===== config.mk =====
export PLATFORM = ihp-sg13g2
export DESIGN_NAME = collision_scheduler
export DESIGN_NICKNAME = d
export VERILOG_FILES = /design/src/rtl/collision_scheduler.sv
export SDC_FILE = /design/constraint.sdc
export NUM_CORES = 1
export LEC_CHECK = 0
export BUFFER_PORTS_ARGS = -buffer_cell sg13g2_buf_2
export CAP_MARGIN = 10
export CORE_AREA = 18 18 81 84
export CTS_CLUSTER_SIZE = 6
export DETAILED_ROUTE_END_ITERATION = 7
export DIE_AREA = 0 0 99 102
export PLACE_DENSITY = 0.77
export SLEW_MARGIN = 20
export SYNTH_ARGS = -nofsm -noshare
export SYNTH_HDL_FRONTEND = slang
export SYNTH_SLANG_ARGS = --single-unit

===== constraint.sdc =====
create_clock -name clk -period 1.45 [get_ports clk]
set_input_delay 0.145 -clock clk [delete_from_list [all_inputs] [get_ports clk]]
set_output_delay 0.145 -clock clk [all_outputs]
set_load 0.05 [all_outputs]

===== src/rtl/collision_scheduler.sv =====
// Collects per-frame ball collision events, snapshots them at frame start,
// and issues one velocity-update request per ball over a valid/ready handshake.
module collision_scheduler #(
  parameter int NUM_BALLS = 4,
  parameter int IDX_W     = $clog2(NUM_BALLS)
) (
  input  logic                 clk,
  input  logic                 resetN,
  input  logic                 startOfFrame,
  input  logic [NUM_BALLS-1:0] ballDR,
  input  logic                 bordersDR,
  input  logic                 holesDR,
  output logic                 reqValid,
  output logic [IDX_W-1:0]     reqBall,
  output logic [1:0]           reqType,
  input  logic                 reqReady,
  output logic                 busy,
  output logic                 frameDone,
  output logic                 overrunErr
);

  typedef enum logic [1:0] {
    S_IDLE,
    S_SCAN,
    S_ISSUE,
    S_DONE
  } state_t;

  state_t r_state;
  state_t w_next;

  logic [NUM_BALLS-1:0]      r_pocketF;
  logic [NUM_BALLS-1:0]      r_ballF;
  logic [NUM_BALLS-1:0]      r_borderF;
  logic [NUM_BALLS-1:0]      w_pocketN;
  logic [NUM_BALLS-1:0]      w_ballN;
  logic [NUM_BALLS-1:0]      w_borderN;
  logic [NUM_BALLS-1:0][1:0] r_snap;
  logic [NUM_BALLS-1:0][1:0] w_code;
  logic [IDX_W-1:0]          r_idx;
  logic                      r_overrun;
  logic                      w_multi;
  logic                      w_take;
  logic                      w_last;
  logic                      w_accept;
  logic                      w_adv;
  logic [1:0]                w_cur;

  // Two or more set bits: clearing the lowest set bit leaves something.
  assign w_multi   = |(ballDR & (ballDR - NUM_BALLS'(1)));
  assign w_pocketN = ballDR & {NUM_BALLS{holesDR}};
  assign w_ballN   = ballDR & {NUM_BALLS{w_multi}};
  assign w_borderN = ballDR & {NUM_BALLS{bordersDR}};

  assign w_take   = startOfFrame && (r_state == S_IDLE);
  assign w_cur    = r_snap[r_idx];
  assign w_last   = (r_idx == IDX_W'(NUM_BALLS - 1));
  assign w_accept = (r_state == S_ISSUE) && reqReady;
  assign w_adv    = ((r_state == S_SCAN) && (w_cur == 2'b00))
                  || w_accept;

  always_comb begin
    w_code = '0;
    for (int i = 0; i < NUM_BALLS; i++) begin
      if (r_pocketF[i])      w_code[i] = 2'b11;
      else if (r_ballF[i])   w_code[i] = 2'b10;
      else if (r_borderF[i]) w_code[i] = 2'b01;
      else                   w_code[i] = 2'b00;
    end
  end

  // Same-cycle coincidences land in the freshly cleared flags.
  always_ff @(posedge clk or negedge resetN) begin
    if (!resetN) begin
      r_pocketF <= '0;
      r_ballF   <= '0;
      r_borderF <= '0;
    end else if (w_take) begin
      r_pocketF <= w_pocketN;
      r_ballF   <= w_ballN;
      r_borderF <= w_borderN;
    end else begin
      r_pocketF <= r_pocketF | w_pocketN;
      r_ballF   <= r_ballF | w_ballN;
      r_borderF <= r_borderF | w_borderN;
    end
  end

  always_ff @(posedge clk or negedge resetN) begin
    if (!resetN) begin
      r_snap <= '0;
    end else if (w_take) begin
      r_snap <= w_code;
    end else if (w_accept) begin
      r_snap[r_idx] <= 2'b00;
    end
  end

  always_ff @(posedge clk or negedge resetN) begin
    if (!resetN) begin
      r_idx <= '0;
    end else if (w_take) begin
      r_idx <= '0;
    end else if (w_adv && !w_last) begin
      r_idx <= r_idx + IDX_W'(1);
    end
  end

  always_ff @(posedge clk or negedge resetN) begin
    if (!resetN) begin
      r_overrun <= 1'b0;
    end else begin
      r_overrun <= startOfFrame && (r_state != S_IDLE);
    end
  end

  always_ff @(posedge clk or negedge resetN) begin
    if (!resetN) begin
      r_state <= S_IDLE;
    end else begin
      r_state <= w_next;
    end
  end

  always_comb begin
    w_next = r_state;
    unique case (r_state)
      S_IDLE: begin
        if (startOfFrame) w_next = S_SCAN;
      end
      S_SCAN: begin
        if (w_cur != 2'b00) w_next = S_ISSUE;
        else if (w_last)    w_next = S_DONE;
      end
      S_ISSUE: begin
        if (reqReady) w_next = w_last ? S_DONE : S_SCAN;
      end
      S_DONE: begin
        w_next = S_IDLE;
      end
      default: w_next = S_IDLE;
    endcase
  end

  always_comb begin
    reqValid   = (r_state == S_ISSUE);
    reqBall    = reqValid ? r_idx : '0;
    reqType    = reqValid ? w_cur : 2'b00;
    busy       = (r_state != S_IDLE);
    frameDone  = (r_state == S_DONE);
    overrunErr = r_overrun;
  end

endmodule


Word-level counts from Yosys, hierarchy flattened
Cells that the tools add are included.
Word-level totals
  register bits: 25
  logic and storage cells: 77
  output and inout bits: 8
Cells by class
  add/sub/neg operators: 2
  reductions and logical operators: 16
  eq/ne operators: 7
  order comparisons: 2
  muxes and demuxes: 31
  bitwise operators: 9
Operator list (number)
  $mux 2: 19
  $and 4x4->4: 4
  $mux 8: 2
  $mux 4: 3
  $or 4x4->4: 3
  $and 8x8->8: 1
  $not 8->8: 1
  $pmux 2 s4: 1
  $reduce_bool 2->1: 4
  $eq 2x2->1 const B: 3
  $logic_and 1x1->1: 6
  $bmux 2 s2: 1
  $demux 2 s2: 1
  $logic_not 2->1: 2
  $mux 1: 4
  $reduce_or 4->1: 1
  $sub 4x1->4 const B: 1
  $lt 2x3->1 const B: 1
  $ne 3x2->1 const B: 1
  $reduce_and 3->1: 1
  $add 2x1->2 const B: 1
  $eq 2x1->1 const B: 1
  $ge 2x1->1 const B: 1
  $ne 2x1->1 const B: 1
  3 further kinds: 3

Depth between registers and ports, before layout
Gate-level depths: netlist of the first run.
  word-level depth: 8
  mapped depth: 5
  mapped depth without buffers: 4

Least setup slack after synthesis of the first run
Ideal clock, no wire load.
  path kind: register to output
  start point: register r_state[1]
  end point: output port reqBall[0]
  required time: 1.305 ns
  data arrival time: 1.158 ns
  path buffers: 0
  stages on the path, launching flop included: 4
  slack: 0.147 ns
  cell sequence: dfrbpq_1 -> nor2b_1 -> inv_1 -> nor2_1
On the way
  longest elaborated chain between the ends: 2
RTL lines
  start, declared: RTL line 29  | state_t r_state;
  start signal, assigned: RTL line 121  | r_state <= w_next;
  $eq 2x2->1: RTL line 146  | reqValid = (r_state == S_ISSUE);
  net reqValid: RTL line 13  | output logic reqValid,
  $mux 2: RTL line 147  | reqBall = reqValid ? r_idx : '0;
  end, declared: RTL line 14  | output logic [IDX_W-1:0] reqBall,
The timed path passes the listed nets, and every way through them passes these cells.

Worst setup path in the final report of the first run
  start point: register r_state[1]
  end point: output port reqBall[0]
On the way
  longest elaborated chain between the ends: 2
RTL lines (RTL line)
  $eq 2x2->1: 146
  $mux 2: 147
No other way between the ends.

==> results of run 1 <==
## final cells by class
| type | instances | share of cell area (%) |
|---|---|---|
| Clock buffer | 5 | 1.92 |
| Clock inverter | 3 | 0.690 |
| Inverter | 20 | 4.60 |
| Multi-Input combinational cell | 70 | 31.4 |
| Sequential cell | 25 | 51.7 |
| Timing Repair Buffer | 27 | 9.66 |
## power by group
| group | internal [mW] | switching (mW) | total, mW |
|---|---|---|---|
| Clock | 0.0754 | 0.145 | 0.220 |
| Sequential | 1.28 | 0.126 | 1.41 |
| Combinational | 0.246 | 0.357 | 0.603 |
| Total | 1.60 | 0.628 | 2.23 |
## worst max-delay path, stage by stage (launching register included)
cell and delay, ns:
dfrbpq_1 0.25, nor2b_1 0.25, inv_1 0.08, nor2_1 0.07, buf_2 0.16
## cells in the mapped netlist
master / n
a21o_1: 1
a21oi_1: 8
a221oi_1: 1
a22oi_1: 13
and2_1: 5
buf_1: 3
buf_16: 1
dfrbpq_1: 25
inv_1: 20
mux4_1: 2
nand2_1: 2
nand2b_1: 4
nand3_1: 6
nand3b_1: 2
nand4_1: 2
nor2_1: 5
nor2b_1: 4
nor3_1: 2
o21ai_1: 8
or3_1: 4
or3_2: 1
## layer usage
metal   global-route usage, %  share of wire [%]  up-vias
Metal1                      -                  -      496
Metal2                   13.8                 51      409
Metal3                   7.73                 44       34
Metal4                  0.470                5.1        0
Metal5                      0                  0        -
## kinds of logic (layout without fill, tap and decap cells)
kind of cell / Yosys count / in the layout / synth area share (%)
and+or+nand+nor: 37 / 37 / 16.5
muxes: 2 / 2 / 3.55
DFF: 25 / 25 / 57.1
AOI/OAI and AO/OA: 31 / 31 / 14.6
buffers and inverters: 24 / 55 / 8.21
## through the flow
step                      cells  hold WS [ns]  instance area [um^2]
final                       150        0.0955                  2370
after global routing        150        0.0633                  2370
after CTS                   150        0.0923                  2370
after detailed placement    142         0.285                  2310
after global placement      142         0.278                  2310
after floorplan             119         0.235                  2140
## flip-flops by register name (all words and copies together) (netlist names)
name        cells
r_borderF       4
r_pocketF       4
r_ballF         4
r_snap          8
r_idx           2
r_state         2
overrunErr      1
## worst max-delay path by stage
stage                from      endpoint  slack [ns]
2_1_floorplan  r_state[1]    reqBall[0]        0.15
3_3_place_gp   r_state[0]  r_borderF[2]        0.46
3_5_place_dp   r_state[0]  r_borderF[2]        0.42
4_1_cts        r_state[1]    reqBall[0]        0.27
5_1_grt        r_state[1]    reqBall[0]         0.1
6_report       r_state[1]    reqBall[0]        0.28
==> impl_metrics.yaml, run 1 <==
status:
  outcome: "finished clean"
synthesis:
  avgSynthCellArea_um2: 18.0
  netlist_area_um2: 2140
  syn_nets: 129
  ys_ff_latch: 25
  synth_warnings: 1
  synth_area_leader_cell: "dfrbpq_1"
  synthTopCellsByArea: "dfrbpq_1, a22oi_1, inv_1"
  postSynthCellCount: 119
  synth_cell_type_count: 21
  synth.top_cell.area_share_pct: 57.1
  synth_seq_area_share_pct: 57.1
global_route:
  grt_usage_pct: 5.33
  grt_pass1_wl_um: 5720
  antenna_found_initial: 0
  grt_pass1_vias: 953
  overflow: 0
  grt_start_max_net_pins: 9
flow_run:
  maxCapViolCount: 0
routing:
  routed_wl_um: 3430
  wl_metal3_um: 1520
  drt_iter0_markers: 77
  post-route-drc-count: 0
  drt.antenna.violating_nets: 0
  vias: 939
  dr.pass1.iters: 4
  wl_metal4_um: 174
  wl_metal2_um: 1740
  wire_per_inst_um: 22.9
  viasPerCell: 6.26
worst_setup_path:
  arrival_ns: 1.02
  ff2ff_path_depth: 6
  r2r_end: "r_pocketF[1]"
  reg2reg_slack_ns: 0.40
  required_ns: 1.31
  start_kind: "flop"
  cp-end-kind: "output pin"
  crit_type: "reg -> out"
  r2r_start: "r_state[0]"
  path_max_fanout: 7
power_and_ir_drop:
  p_per_area_nw_per_um2: 941
  power_mw: 2.23
  leakagePower_nw: 114
  worst_ir_drop_vdd_mv: 5.15
cts:
  path_clk_slew_ns: 0.07
  worstSkewPairLatency_ns: 0.21
  hold_buffers: 0
  cts-buffers-inserted: 5
  cts_tree: "done"
  cts.sinks: 25
  post-cts-setup-buffers: 0
  cts_root_buffer: "buf_2"
  ctsHtreeMaxLevel: 2
  cts-resized-gates: 0
  clockBufferDepth: 2
hold_path:
  holdPathEnd: "overrunErr"
  min_from: "startOfFrame"
  hp-class: "in -> reg"
  min_path_cells: 2
timing:
  hold_violations: 0
  tns_ns: 0
  max_freq_ghz: 0.857
  drv_slew: 0
  fanout_violations: 0
  slew_headroom_pct: 90.9
  finalSetupViolations: 0
  rsz0062_at_grt: "false"
  min_period_ns: 1.17
  period_share_pct: 80.4
  fin_ws_ns: 0.284
  skew_ns: 0.00308
  worst_pin_slew_ns: 0.228
cells_and_area:
  area_delta_synth_final_pct: 10.4
  drive_gt1_share_pct: 16.0
  register_area_um2: 1220
  antenna_cells: 0
  final_common_cell: "dfrbpq_1"
  final_cell_mix: "dfrbpq_1, inv_1, buf_2, a22oi_1, buf_1"
  final_util_pct: 59.0
  num-nets-final: 159
  n_fill_cell: 222
  multiInputGateArea_um2: 744
floorplan:
  tap_cells: 0
  ios: 18
  rows: 17
  floorplan.initialDensity_pct: 53.5
  die_h_um: 102
  core_area_um2: 4010
  dieWidth_um: 99
  design.die.area_um2: 10100
placed_design:
  port_buffers: 17
  routabilityCongestion: 0.490
  dpl.hpwl_um: 2690
  pre_cts_ws_ns: 0.418
Note: power is estimated with default switching activity, not from simulation.
==> run 2: changes to the inputs <==
Settings changed: ABC_AREA set to 1, CORE_AREA 18 18 81 84 to not set, CORE_MARGIN set to 18, CORE_UTILIZATION set to 56, DIE_AREA 0 0 99 102 to not set, PLACE_DENSITY 0.77 to 0.78.
Clock period 1.45 ns to 1.1 ns, I/O delays scaled along.
==> impl_metrics.yaml, run 2 <==
status:
  outcome: "finished, violations left"
  violations: "negative setup slack"
hold_path:
  hp-class: "in -> reg"
  min_path_cells: 3
cells_and_area:
  antenna_cells: 0
  final_cell_mix: "o21ai_1, inv_1, buf_2, dfrbpq_1, nand2_1"
  area_delta_synth_final_pct: 16.2
  num-nets-final: 209
  final_common_cell: "o21ai_1"
  stdcell_count: 200
  drive_gt1_share_pct: 25.0
  top_register: "r_snap"
  largest_reg_flops: 8
global_route:
  grt_start_max_net_pins: 9
  grt_pass1_vias: 1104
  overflow: 0
  antenna_found_initial: 0
  grt_pass1_wl_um: 6080
  grt_usage_pct: 5.58
timing:
  hold_violations: 0
  min_period_ns: 1.11
  slew_headroom_pct: 91.8
  max_freq_ghz: 0.900
  period_share_pct: 101
  fanout_violations: 0
  fin_ws_ns: -0.0107
  skew_ns: 0.00675
  rsz0062_at_grt: "true"
  drv_slew: 0
  worst_pin_slew_ns: 0.205
  finalSetupViolations: 1
routing:
  wl_metal2_um: 2170
  wl_metal4_um: 75
  wl_metal3_um: 1650
  routed_wl_um: 3890
  vias: 1122
  drt_iter0_markers: 29
  drt.antenna.violating_nets: 0
  wire_per_inst_um: 19.5
  dr.pass1.iters: 4
  viasPerCell: 5.61
  post-route-drc-count: 0
worst_setup_path:
  cp_num_cells: 10
  crit_type: "reg -> reg"
  crit_slowest_cell: "dfrbpq_2"
  ff2ff_path_depth: 10
  required_ns: 1.19
  start_kind: "flop"
  cp-end-kind: "flop"
  cp_top_family: "simple AND/OR/NAND/NOR gates"
  crit_path_max_incr_delay_ns: 0.21
  crit_buf_inv: 4
  path_max_fanout: 8
  worstPathCellList: "buf_8 > nor2_2 > inv_2 > o21ai_1 > nor2_2 > buf_1 > nand3_1 > buf_4 > nand3_1 > nand2_2"
  arrival_ns: 1.20
synthesis:
  syn_nets: 165
  synth_xor_xnor_area_share_pct: 0
  synth_ff_type: "dfrbpq_1"
  synth_comb_area_leader: "simple AND/OR/NAND/NOR gates"
  synthTopCellsByArea: "dfrbpq_1, o21ai_1, nand2_1"
  avgSynthCellArea_um2: 15.1
  synth_area_leader_cell: "dfrbpq_1"
  synth.top_cell.area_share_pct: 52.2
  synth_seq_area_share_pct: 52.2
  netlist_area_um2: 2350
  yosys.area_share.simple_pct: 20.9
  ys_ff_latch: 25
  synthMuxAreaShare_pct: 0
  synth_warnings: 1
  synth_cell_type_count: 19
  synth_commonest_cells: "o21ai_1, dfrbpq_1, inv_1, nand2_1, nor2_1"
  synth_compound_area_share_pct: 15.9
  postSynthCellCount: 155
  synth.most_common_cell: "o21ai_1"
cts:
  worstSkewPairLatency_ns: 0.20
  cts-buffers-inserted: 5
  cts_tree: "done"
  cts_root_buffer: "buf_2"
  clockBufferDepth: 2
  hold_buffers: 0
  path_clk_slew_ns: 0.08
  cts.sinks: 25
  ctsHtreeMaxLevel: 2
floorplan:
  design.die.area_um2: 10200
  ios: 18
  dieWidth_um: 101
  die_h_um: 101
  floorplan.initialDensity_pct: 60.4
  core_area_um2: 3890
  tap_cells: 0
  rows: 16
flow_run:
  maxCapViolCount: 0
placed_design:
  place_inst: 178
  port_buffers: 17
  routabilityCongestion: 0.495
  dpl.hpwl_um: 3000
  pre_cts_ws_ns: 0.0453
power_and_ir_drop:
  p_per_area_nw_per_um2: 1300
  leakagePower_nw: 84.9
  worst_ir_drop_vdd_mv: 14.1
run 2: changes by cell type after synthesis, sizes merged, moves of 3 or more:
| cell | before | now |
|---|---|---|
| o21ai | 8 | 32 |
| or3 | 5 | 0 |
| inv | 20 | 29 |
| a22oi | 13 | 0 |
| nor2b | 4 | 1 |
| nor2 | 5 | 13 |
| a21oi | 8 | 5 |
| nand2 | 2 | 28 |
| and2 | 5 | 1 |
run 2: what timing repair did:
action / CTS / global route
gates cloned: 0 / 0
gates resized for setup: 6 / 10
pin swaps: 1 / 4
setup buffers: 0 / 14
endpoints found under the setup margin: 2 / 18
run 2: power by group:
| part | total (mW) | internal (mW) | switching [mW] |
|---|---|---|---|
| Combinational | 1.35 | 0.545 | 0.806 |
| Clock | 0.288 | 0.0997 | 0.188 |
| Sequential | 1.91 | 1.77 | 0.146 |
| Total | 3.55 | 2.41 | 1.14 |
run 2: cell type report:
class	instances	area, um^2
repair buffers	40	386
inverters	29	167
fillers	210	1160
clock buffers	5	45.4
multi-input cells	98	884
flip-flops and latches	25	1230
clock inverters	3	16.3
run 2: final timing paths:
path                           endpoint  slack [ns]         start
min in group asynchronous  r_pocketF[2]        0.11        resetN
max reg2reg                    r_idx[1]       -0.01      r_idx[0]
min                          overrunErr        0.08  startOfFrame
min reg2reg                   r_snap[0]        0.30     r_snap[0]
max in group asynchronous    r_ballF[3]        0.72        resetN
max                            r_idx[1]       -0.01      r_idx[0]
run 2: kinds of logic after synthesis:
| kind of cell | count (synthesis) |
|---|---|
| buf+inv | 32 |
| compound gates | 40 |
| simple gates | 58 |
| flops | 25 |
run 2: worst register-to-register path: stages, from the launching register on:
cell	delay (ns)
dfrbpq_2	0.21
buf_8	0.09
nor2_2	0.07
inv_2	0.05
o21ai_1	0.12
nor2_2	0.07
buf_1	0.09
nand3_1	0.05
buf_4	0.10
nand3_1	0.10
nand2_2	0.06
run 2: through the flow:
| stage | power (mW) | TNS (ns) | util [%] | instance area, um^2 | hold WS (ns) |
|---|---|---|---|---|---|
| floorplan | 2.84 | 0 | - | 2350 | 0.206 |
| global placement | 3.03 | 0 | 64.1 | 2490 | 0.277 |
| detailed placement | 3.08 | 0 | 64.1 | 2490 | 0.281 |
| CTS | 3.39 | 0 | 66.4 | 2580 | 0.0745 |
| global route | 3.75 | -0.384 | 70.1 | 2730 | 0.0732 |
| finish | 3.55 | -0.0107 | 70.1 | 2730 | 0.0848 |
run 2: metal layers:
| layer | vias to the layer above | share of wire [%] | GRT usage, % |
|---|---|---|---|
| Metal2 | 506 | 56 | 14.6 |
| Metal5 | - | 0 | 0 |
| Metal3 | 17 | 42 | 8.48 |
| Metal1 | 599 | - | - |
| Metal4 | 0 | 1.9 | 0 |
==> run 3: changes to the inputs <==
Settings changed: CORE_UTILIZATION 56 to 55, PLACE_DENSITY 0.78 to 0.76.
==> impl_metrics.yaml, run 3 (same netlist as run 2, synthesis figures left out) <==
status:
  outcome: "finished, violations left"
  violations: "negative setup slack"
routing:
  dr.max_layer_used: "Metal4"
  vias: 1101
  drt.antenna.violating_nets: 0
  wl_metal3_um: 1670
  wire_per_inst_um: 19.4
  routed_wl_um: 3750
  wl_metal4_um: 201
  post-route-drc-count: 0
  dr.pass1.iters: 4
  viasPerCell: 5.70
  wl_metal2_um: 1880
  drt_iter0_markers: 96
timing:
  skew_ns: 0.00662
  max_freq_ghz: 0.905
  fin_ws_ns: -0.00512
  hold_violations: 0
  min_period_ns: 1.11
  drv_slew: 0
  worst_pin_slew_ns: 0.215
  period_share_pct: 100
  slew_headroom_pct: 91.4
  fanout_violations: 0
  finalSetupViolations: 1
  rsz0062_at_grt: "true"
global_route:
  grt_start_max_net_pins: 9
  grt_pass1_wl_um: 6390
  overflow: 0
  grt_usage_pct: 5.43
  antenna_found_initial: 0
  grt_pass1_vias: 1122
placed_design:
  routabilityCongestion: 0.499
  place_area_um2: 2460
  pre_cts_ws_ns: 0.0704
  dpl.hpwl_um: 2810
  port_buffers: 17
cells_and_area:
  top_register: "r_snap"
  final_util_pct: 64.0
  antenna_cells: 0
  area_delta_synth_final_pct: 13.5
  num-nets-final: 202
  final_cell_mix: "o21ai_1, inv_1, buf_2, nand2_1, dfrbpq_1"
  final_common_cell: "o21ai_1"
  drive_gt1_share_pct: 24.9
  largest_reg_flops: 8
  design_area_um2: 2670
  n_fill_cell: 224
worst_setup_path:
  crit_path_max_incr_delay_ns: 0.23
  path_max_fanout: 5
  crit_type: "reg -> out"
  required_ns: 0.99
  worstPathCellList: "buf_2 > nand3_1 > nand2_2 > or2_1 > and2_1 > buf_8"
  start_kind: "flop"
  arrival_ns: 1.00
  crit_slowest_cell: "dfrbpq_2"
  cp-end-kind: "output pin"
power_and_ir_drop:
  leakagePower_nw: 108
  intPower_mw: 2.36
  switching_share_pct: 31.7
  pwr-share-comb_pct: 36.7
  clkPwrFrac_pct: 8.0
  worst_ir_drop_vdd_mv: 7.62
  p_per_area_nw_per_um2: 1300
  seq_power_share_pct: 55.4
  power.switching_mw: 1.10
cts:
  clockBufferDepth: 2
  path_clk_slew_ns: 0.07
  ctsHtreeMaxLevel: 2
  cts_tree: "done"
  cts-buffers-inserted: 5
  cts.sinks: 25
  hold_buffers: 0
  worstSkewPairLatency_ns: 0.20
  cts_root_buffer: "buf_2"
hold_path:
  hp-class: "in -> reg"
floorplan:
  ios: 18
  floorplan.initialDensity_pct: 56.4
  design.die.area_um2: 10300
  dieWidth_um: 101
  core_area_um2: 4160
  die_h_um: 101
  rows: 17
  tap_cells: 0
flow_run:
  maxCapViolCount: 0
[run 3: metal layers]
metal   GRT usage [%]  vias up
Metal5              0        -
Metal4          0.142        0
Metal3           8.57       32
Metal2           13.8      486
Metal1              -      583
[run 3: layout make-up]
cell class	instances	area, um^2	area share (%)
Sequential cell	25	1230	46.1
Inverter	29	167	6.26
Clock buffer	5	45.4	1.70
Multi-Input combinational cell	98	876	32.9
Timing Repair Buffer	33	332	12.5
Clock inverter	3	16.3	0.613
[run 3: per-stage QoR]
| stage | std cells | hold WS [ns] | total power, mW | TNS (ns) |
|---|---|---|---|---|
| after floorplan | 155 | 0.206 | 2.84 | 0 |
| after global placement | 176 | 0.279 | 3.00 | 0 |
| after detailed placement | 176 | 0.287 | 3.02 | 0 |
| after CTS | 187 | 0.0835 | 3.33 | -0.0454 |
| after global routing | 193 | 0.0672 | 3.68 | -0.220 |
| final | 193 | 0.0882 | 3.46 | -0.00512 |
[run 3: critical path: cells and delay by family (launching register included)]
family | cells | cell delay [ns]
buffers and inverters | 2 | 0.21
flip-flops | 1 | 0.23
AND/OR/NAND/NOR | 4 | 0.37
[run 3: worst paths after layout]
| kind | start | endpoint | slack [ns] | depth (start not counted) |
|---|---|---|---|---|
| hold / removal | ballDR[0] | r_pocketF[0] | 0.09 | 3 |
| setup / recovery | r_idx[0] | reqType[0] | -0.005 | 6 |
| setup reg to reg | r_idx[1] | r_state[1] | 0.04 | 9 |
| min in group asynchronous | resetN | r_ballF[2] | 0.14 | 1 |
| hold reg to reg | r_snap[6] | r_snap[6] | 0.31 | 2 |
| max in group asynchronous | resetN | r_ballF[1] | 0.67 | 2 |
[run 3: what timing repair did]
action | CTS | global route
resized for setup | 4 | 10
pin swaps | 1 | 6
setup buffers | 3 | 6
setup endpoints to repair | 2 | 14
endpoints found under the hold margin | 0 | 0
[run 3: power groups by stage]
stage / Sequential, mW / Combinational, mW / Clock, mW
3_3_place_gp: 1.94 / 1.06 / 0
2_1_floorplan: 1.92 / 0.920 / 0
5_1_grt: 1.95 / 1.42 / 0.317
4_1_cts: 1.92 / 1.13 / 0.285
6_report: 1.92 / 1.27 / 0.276
3_5_place_dp: 1.95 / 1.08 / 0
